File: src/rtl/io_display_port.sv
// ============================================================================
// Module      : io_display_port
// Description : Memory-mapped display/LED output port on the CPU data bus.
//               Decodes writes in the upper address half (address[15]=1).
//               Holds a 16-bit display value, 3 control bits and a 10-bit LED
//               word. Drives four active-low 7-segment digits with
//               leading-zero blanking and a prescaled blink.
//               Provides a combinational read-back path for the top level.
// Revision    : 1.0 - initial release
// ============================================================================
`default_nettype none

module io_display_port #(
    parameter int BLINK_DIV = 25000000
) (
    input  logic        clock,
    input  logic        reset_n,
    input  logic [15:0] address,
    input  logic [31:0] data,
    input  logic        wren,
    output logic        io_sel,
    output logic [31:0] io_q,
    output logic [9:0]  LEDG,
    output logic [6:0]  HEX0_D,
    output logic [6:0]  HEX1_D,
    output logic [6:0]  HEX2_D,
    output logic [6:0]  HEX3_D
);

    // Register addresses, decoded on the full 16-bit bus address
    localparam logic [15:0] c_ADDR_DISP = 16'h8000;
    localparam logic [15:0] c_ADDR_CTRL = 16'h8001;
    localparam logic [15:0] c_ADDR_LED  = 16'h8002;

    // Control register reset value: display enabled, no blanking, no blink
    localparam logic [2:0]  c_CTRL_RST  = 3'b001;

    // Segment pattern with every segment off (active-low)
    localparam logic [6:0]  c_SEG_OFF   = 7'h7F;

    // Blink prescaler counter sizing
    localparam int c_CNT_W = (BLINK_DIV > 1) ? $clog2(BLINK_DIV) : 1;
    localparam logic [c_CNT_W-1:0] c_CNT_MAX = c_CNT_W'(BLINK_DIV - 1);

    // Architectural state
    logic [15:0]        r_disp;
    logic [2:0]         r_ctrl;
    logic [9:0]         r_led;
    logic [c_CNT_W-1:0] r_blink_cnt;
    logic               r_blink_phase;
    logic [6:0]         r_hex [4];

    // Decoded write strobes
    logic w_wr_disp;
    logic w_wr_ctrl;
    logic w_wr_led;

    // Per-digit display pipeline signals
    logic [6:0] w_seg      [4];
    logic [6:0] w_hex_next [4];
    logic [3:0] w_zero;
    logic [3:0] w_blank;
    logic       w_all_off;

    // Hex digit to active-low {g,f,e,d,c,b,a} segment pattern
    function automatic logic [6:0] seg7(input logic [3:0] nib);
        logic [6:0] s;
        case (nib)
            4'h0: s = 7'h40;
            4'h1: s = 7'h79;
            4'h2: s = 7'h24;
            4'h3: s = 7'h30;
            4'h4: s = 7'h19;
            4'h5: s = 7'h12;
            4'h6: s = 7'h02;
            4'h7: s = 7'h78;
            4'h8: s = 7'h00;
            4'h9: s = 7'h10;
            4'hA: s = 7'h08;
            4'hB: s = 7'h03;
            4'hC: s = 7'h46;
            4'hD: s = 7'h21;
            4'hE: s = 7'h06;
            default: s = 7'h0E;
        endcase
        return s;
    endfunction

    // Full-address write decode; the address comparison implies address[15]=1
    always_comb begin
        w_wr_disp = wren && (address == c_ADDR_DISP);
        w_wr_ctrl = wren && (address == c_ADDR_CTRL);
        w_wr_led  = wren && (address == c_ADDR_LED);
    end

    // Register file writes; unused data bits are simply not stored
    always_ff @(posedge clock or negedge reset_n) begin
        if (!reset_n) begin
            r_disp <= '0;
            r_ctrl <= c_CTRL_RST;
            r_led  <= '0;
        end else begin
            if (w_wr_disp) r_disp <= data[15:0];
            if (w_wr_ctrl) r_ctrl <= data[2:0];
            if (w_wr_led)  r_led  <= data[9:0];
        end
    end

    // Free-running blink prescaler; a CTRL write restarts it and beats a wrap
    always_ff @(posedge clock or negedge reset_n) begin
        if (!reset_n) begin
            r_blink_cnt   <= '0;
            r_blink_phase <= 1'b0;
        end else if (w_wr_ctrl) begin
            r_blink_cnt   <= '0;
            r_blink_phase <= 1'b0;
        end else if (r_blink_cnt == c_CNT_MAX) begin
            r_blink_cnt   <= '0;
            r_blink_phase <= ~r_blink_phase;
        end else begin
            r_blink_cnt   <= r_blink_cnt + c_CNT_W'(1);
        end
    end

    // Whole-display blanking: disabled, or blink active in its off phase
    always_comb begin
        w_all_off = !r_ctrl[0] || (r_ctrl[2] && r_blink_phase);
    end

    // Leading-zero blanking: a digit blanks only if it and all higher digits are zero
    always_comb begin
        w_blank    = 4'b0000;
        w_blank[3] = r_ctrl[1] && w_zero[3];
        w_blank[2] = w_blank[3] && w_zero[2];
        w_blank[1] = w_blank[2] && w_zero[1];
    end

    // Per-digit decode and final output selection
    for (genvar k = 0; k < 4; k++) begin : g_digit
        assign w_zero[k]     = (r_disp[4*k +: 4] == 4'h0);
        assign w_seg[k]      = seg7(r_disp[4*k +: 4]);
        assign w_hex_next[k] = (w_all_off || w_blank[k]) ? c_SEG_OFF : w_seg[k];
    end

    // Segment outputs are registered one edge behind the register state
    always_ff @(posedge clock or negedge reset_n) begin
        if (!reset_n) begin
            for (int i = 0; i < 4; i++) begin
                r_hex[i] <= c_SEG_OFF;
            end
        end else begin
            for (int i = 0; i < 4; i++) begin
                r_hex[i] <= w_hex_next[i];
            end
        end
    end

    // Combinational read-back for the CPU read data mux
    always_comb begin
        case (address)
            c_ADDR_DISP: io_q = {16'h0000, r_disp};
            c_ADDR_CTRL: io_q = {29'h0, r_ctrl};
            c_ADDR_LED:  io_q = {22'h0, r_led};
            default:     io_q = 32'h0000_0000;
        endcase
    end

    assign io_sel = address[15];
    assign LEDG   = r_led;
    assign HEX0_D = r_hex[0];
    assign HEX1_D = r_hex[1];
    assign HEX2_D = r_hex[2];
    assign HEX3_D = r_hex[3];

endmodule

`default_nettype wire

File: config.mk
export PLATFORM = ihp-sg13g2
export DESIGN_NAME = io_display_port
export DESIGN_NICKNAME = d
export VERILOG_FILES = /design/src/rtl/io_display_port.sv
export SDC_FILE = /design/constraint.sdc
export NUM_CORES = 1
export LEC_CHECK = 0
export BUFFER_PORTS_ARGS = -buffer_cell sg13g2_buf_2
export CORE_UTILIZATION = 60
export CTS_BUF_LIST = sg13g2_buf_4 sg13g2_buf_8
export DETAILED_ROUTE_END_ITERATION = 8
export PLACE_DENSITY = 0.86
export SLEW_MARGIN = 5
export SYNTH_ARGS = -nofsm -noshare
export SYNTH_HDL_FRONTEND = slang
export SYNTH_SLANG_ARGS = --single-unit
File: constraint.sdc
create_clock -name clock -period 3.07 [get_ports clock]
set_input_delay 0.921 -clock clock [delete_from_list [all_inputs] [get_ports clock]]
set_output_delay 0.921 -clock clock [all_outputs]
set_load 0.05 [all_outputs]
==> flow_summary.json, run 1 <==
{
  "cts_tree": "built",
  "synth.yosys.seq_area_share_pct": 49.5,
  "required_ns": 2.15,
  "dp_hpwl_mm": 11.9,
  "clk_pin_slew_ns": 0.03,
  "fillers": 577,
  "path_class": "in -> out",
  "syn_avg_cell_area_um2": 16.6,
  "whs_path_depth": 1,
  "placed_cells": 591,
  "final_common_cell": "buf_2",
  "synthCells": 496,
  "failed_checks": "fanout limit",
  "rows": 30,
  "drt_iter0_drc": 354,
  "multi_input_area_um2": 3380,
  "crit_start": "address[7]",
  "worst_pin_slew_ns": 0.329,
  "hp-class": "reg -> reg",
  "wl_per_cell_um": 24.2,
  "syn-cell-area_um2": 8210,
  "drv_fanout": 1,
  "drive_gt1_share_pct": 18.7,
  "seq_area_um2": 4070,
  "diodes": 0,
  "areaGrowthSynthToFinish_pct": 14.5,
  "port_buffers": 89,
  "r2r-start": "r_blink_cnt[0]$_DFF_PN0_",
  "die_x_um": 152,
  "drv_slew": 0,
  "critPathMaxFanout": 8,
  "rsz0062_at_grt": "false",
  "grt_usage_pct": 9.05,
  "synth-main-ff-cell": "dfrbpq_1",
  "leakagePower_nw": 301,
  "min_period_ns": 2.88,
  "hold_buffers": 0,
  "crit_path_start_kind": "input port",
  "cts_inserted_buffers": 17,
  "cts_root_buf": "buf_4",
  "viasPerCell": 6.05,
  "clk_path_buf_depth": 2,
  "antenna_left": 0,
  "ir_drop_uv": 3980,
  "finalClockSkew_ns": 0.00403,
  "cts_setup_buffers": 0,
  "antenna_found_initial": 0,
  "nWellTaps": 0,
  "final_cell_mix": "buf_2, dfrbpq_1, inv_1",
  "drc": 0,
  "finalNonFillerCells": 621,
  "die_h_um": 152,
  "clkLatencyLatePin_ns": 0.33,
  "setup_violations": 0,
  "vias": 3759,
  "ys_types": 32,
  "nNetsFinal": 661,
  "drtPass1Iterations": 4,
  "relSlewSlack_pct": 86.9,
  "hold_start": "LEDG[4]$_DFFE_PN0P_",
  "dieArea_um2": 23100,
  "start_util_pct": 62.1,
  "core_um2": 13200,
  "fmax_mhz": 348,
  "ctsResizeCount": 0,
  "synth_warnings": 1,
  "worst_hold_slack_ns": 0.333,
  "htreeDepth": 4,
  "powerDensity_nw_per_um2": 243,
  "tns_ns": 0,
  "finalHoldViolCount": 0,
  "synth_seq_cells": 83,
  "place.gp.congestion": 0.587,
  "gr-total-overflow": 0,
  "maxCapViolations": 0,
  "cts_sinks": 83,
  "grt_pass1_vias": 3728,
  "reg2reg_slack_ns": 1.57,
  "min_period_over_period_pct": 93.7,
  "cp.arrival_ns": 1.96,
  "r2r_end": "r_blink_cnt[20]$_DFF_PN0_",
  "boundaryPins": 122,
  "ff2ff_path_depth": 6,
  "outcome": "finished, violations left",
  "grt_pass1_wl_mm": 24.1,
  "wl_mm": 15.1,
  "endpoint_kind": "primary output",
  "min_to": "LEDG[4]$_DFFE_PN0P_",
  "grt_max_degree": 17
}
==> final cells by class <==
type | instances | share of cell area [%]
multi-input combinational | 313 | 35.9
sequential | 83 | 43.2
tie | 16 | 1.23
clock buffer | 17 | 4.17
timing repair buffer | 133 | 12.0
inverter | 46 | 2.66
clock inverter | 13 | 0.752
==> metal layers <==
metal / share of wire [%] / GRT usage, % / wire length, um
Metal5: 0 / 0 / 0
Metal4: 3.7 / 0.0393 / 555
Metal3: 44 / 13.6 / 6610
Metal2: 52 / 23.8 / 7890
==> how the worst max path moves through the flow <==
| stage | endpoint | slack [ns] | cells past startpoint |
|---|---|---|---|
| 2_1_floorplan | io_q[11] | 0.15 | 6 |
| 3_3_place_gp | io_q[7] | 0.25 | 8 |
| 3_5_place_dp | io_q[7] | 0.17 | 8 |
| 4_1_cts | io_q[7] | 0.17 | 8 |
| 5_1_grt | io_q[7] | 0.06 | 8 |
| 6_report | io_q[7] | 0.19 | 8 |
==> cells by family after synthesis <==
family | Yosys count | share of synthesized area (%)
simple gates | 181 | 19.8
buf+inv | 99 | 9.28
flops | 83 | 49.5
compound gates | 72 | 9.32
mux | 31 | 6.85
xor+xnor | 29 | 5.12
other cells | 1 | 0.0884
==> where the power goes <==
group	switching (W)	internal, W	total (W)
Clock	0.000283	0.000405	0.000688
Sequential	0.0000285	0.00146	0.00149
Combinational	0.0000698	0.0000392	0.000109
==> Yosys cell counts, types with 6 or more instances <==
| cell | n | share of area, % |
|---|---|---|
| nor2_1 | 58 | 5.1 |
| nand2_1 | 21 | 1.9 |
| nand4_1 | 11 | 1.5 |
| a21o_1 | 7 | 1.1 |
| nor2b_1 | 6 | 0.66 |
| buf_1 | 40 | 3.5 |
| a221oi_1 | 15 | 2.7 |
| xnor2_1 | 8 | 1.4 |
| xor2_1 | 21 | 3.7 |
| and2_1 | 14 | 1.5 |
| nand2b_1 | 8 | 0.88 |
| inv_1 | 46 | 3.0 |
| nand3_1 | 13 | 1.4 |
| a21oi_1 | 20 | 2.2 |
| mux2_1 | 31 | 6.8 |
| buf_8 | 6 | 1.7 |
| dfrbpq_1 | 83 | 50 |
| nor3_1 | 25 | 2.8 |
| o21ai_1 | 27 | 3.0 |
==> state kept, by name, indices dropped and copies added (netlist names) <==
name / flops
HEX1_D: 7
r_blink_phase: 1
HEX2_D: 7
HEX0_D: 7
LEDG: 10
r_blink_cnt: 25
r_ctrl: 3
r_disp: 16
HEX3_D: 7
==> worst max-delay path: stages <==
cell and delay [ns]:
buf_2 0.06, or2_1 0.12, nor4_2 0.19, nand3_1 0.12
buf_2 0.13, buf_1 0.15, nor2_1 0.10, buf_2 0.16
==> stage by stage <==
step | setup WS (ns) | power, W | utilization (%) | cell area [um^2]
after global routing | 0.0572 | 0.00236 | 71.1 | 9400
after floorplan | 0.151 | 0.00156 | - | 8320
after global placement | 0.250 | 0.00160 | 67.6 | 8940
after CTS | 0.171 | 0.00230 | 71.1 | 9400
after detailed placement | 0.174 | 0.00161 | 67.6 | 8940
final | 0.194 | 0.00229 | 71.1 | 9400
(Power assumes the default switching activity.)
==> inputs of run 2 (changes only) <==
--- a/config.mk
+++ b/config.mk
@@ -11,4 +11,5 @@
 export DETAILED_ROUTE_END_ITERATION = 8
 export PLACE_DENSITY = 0.86
+export REMOVE_ABC_BUFFERS = 1
 export SLEW_MARGIN = 5
 export SYNTH_ARGS = -nofsm -noshare
==> constraint.sdc (replaced) <==
create_clock -name clock -period 3.07 [get_ports clock]
set_input_delay 0.614 -clock clock [delete_from_list [all_inputs] [get_ports clock]]
set_output_delay 0.614 -clock clock [all_outputs]
set_load 0.05 [all_outputs]
==> run 2 against run 1 <==
Effect of this change:
- the run still ends with fanout limit unresolved
- final cell count down 0.48%
- register-to-register slack gained 0.03 ns
- sequential cell count unchanged
- die area stayed put
- fmax increased by 18%
- power rose by 0.19%
- design area shrank 0.27%
- core utilization shrank 0.19 points
- clock skew increased by 0.0020 ns
- routed wire length is 1.3% higher
- setup slack improved by 0.43 ns
==> flow_summary.json, run 2 (same netlist as run 1, synthesis figures left out) <==
{
  "busiest_layer": "Metal2",
  "grt_use_metal2_pct": 24.1,
  "cts_setup_buffers": 0,
  "powerDensity_nw_per_um2": 244,
  "nNetsFinal": 658,
  "rows": 30,
  "drive_gt1_share_pct": 18.4,
  "drv_slew": 0,
  "hp-class": "reg -> reg",
  "htreeDepth": 4,
  "grt_pass1_vias": 3829,
  "cts_sinks": 83,
  "fmax_mhz": 409,
  "port_buffers": 89,
  "diodes": 0,
  "viasPerCell": 6.08,
  "failed_checks": "fanout limit",
  "tns_ns": 0,
  "placed_cells": 588,
  "regMostFlops": "r_blink_cnt",
  "finalHoldViolCount": 0,
  "cts_tree": "built",
  "hold_buffers": 0,
  "fillers": 596,
  "min_period_ns": 2.45,
  "drc": 0,
  "endpoint_kind": "primary output",
  "areaGrowthSynthToFinish_pct": 14.2,
  "ff2ff_path_depth": 6,
  "vias": 3760,
  "ir_drop_uv": 1740,
  "min_period_over_period_pct": 79.7,
  "die_h_um": 152,
  "grt_max_degree": 17,
  "required_ns": 2.46,
  "drt_iter0_drc": 236,
  "outcome": "finished, violations left",
  "cp.arrival_ns": 1.83,
  "gr-total-overflow": 0,
  "dieArea_um2": 23100,
  "place.gp.congestion": 0.592,
  "final_cell_mix": "buf_2, dfrbpq_1, inv_1",
  "setup_violations": 0,
  "final_common_cell": "buf_2",
  "ctsResizeCount": 0,
  "multi_input_area_um2": 3380,
  "relSlewSlack_pct": 83.5,
  "antenna_left": 0,
  "cts_root_buf": "buf_4",
  "core_um2": 13200,
  "clkLatencyLatePin_ns": 0.34,
  "drtPass1Iterations": 5,
  "finalClockSkew_ns": 0.00601,
  "worst_pin_slew_ns": 0.413,
  "clk_path_buf_depth": 2,
  "seq_area_um2": 4070,
  "maxCapViolations": 0,
  "path_class": "in -> out",
  "cts_inserted_buffers": 17,
  "dp_hpwl_mm": 11.8,
  "wl_per_cell_um": 24.7,
  "grt_usage_pct": 9.14,
  "rsz0062_at_grt": "false",
  "boundaryPins": 122,
  "wl_mm": 15.3,
  "die_x_um": 152,
  "crit_path_start_kind": "input port",
  "grt_use_metal4_pct": 0.118,
  "whs_path_depth": 2,
  "leakagePower_nw": 300,
  "clk_pin_slew_ns": 0.03,
  "drv_fanout": 1,
  "nWellTaps": 0,
  "finalNonFillerCells": 618,
  "grt.metal3_usage_pct": 13.7,
  "antenna_found_initial": 0,
  "critPathMaxFanout": 8,
  "largest_reg_flops": 25,
  "start_util_pct": 62.1,
  "grt_pass1_wl_mm": 24.7
}
[run 2: layout make-up]
type	instances	area share (%)
Sequential cell	83	43.4
Clock inverter	13	0.754
Timing Repair Buffer	130	11.8
Tie cell	16	1.24
Inverter	46	2.67
Multi-Input combinational cell	313	36.0
Clock buffer	17	4.18
[run 2: routing by layer]
metal / vias up / part of all wire (%) / routed length, um
Metal5: - / 0 / 0
Metal4: 0 / 5.0 / 768
Metal3: 152 / 43 / 6540
Metal2: 1691 / 52 / 7940
Metal1: 1917 / - / -
[run 2: worst max-delay path: stages]
cell and delay, ns:
buf_2 0.06, or2_1 0.12, nor4_2 0.16, nand3_1 0.35, buf_1 0.22, nor3_1 0.13, buf_2 0.18
[run 2: power by group]
part,internal [W],switching (W)
Sequential,0.00146,0.0000303
Clock,0.000406,0.000285
Combinational,0.0000389,0.0000706
[run 2: final timing paths]
| check | to | slack (ns) | startpoint |
|---|---|---|---|
| hold reg to reg | r_ctrl[0]$_DFFE_PN1P_ | 0.33 | r_ctrl[0]$_DFFE_PN1P_ |
| setup reg to reg | r_blink_cnt[22]$_DFF_PN0_ | 1.60 | r_blink_cnt[0]$_DFF_PN0_ |
| hold / removal | r_ctrl[0]$_DFFE_PN1P_ | 0.33 | r_ctrl[0]$_DFFE_PN1P_ |
| setup / recovery | io_q[11] | 0.62 | address[7] |
| min in group asynchronous | r_blink_cnt[8]$_DFF_PN0_ | 0.53 | reset_n |
| max in group asynchronous | HEX1_D[3]$_DFF_PN1_ | 1.82 | reset_n |
[run 2: stage by stage]
stage	power, W	util, %	hold WS, ns	worst slack (ns)	instance area (um^2)
after floorplan	0.00156	-	0.295	0.626	7810
after global placement	0.00160	67.4	0.314	0.711	8920
after detailed placement	0.00161	67.4	0.322	0.650	8920
after CTS	0.00230	70.9	0.332	0.647	9380
after global routing	0.00237	70.9	0.352	0.533	9380
final	0.00229	70.9	0.333	0.624	9380
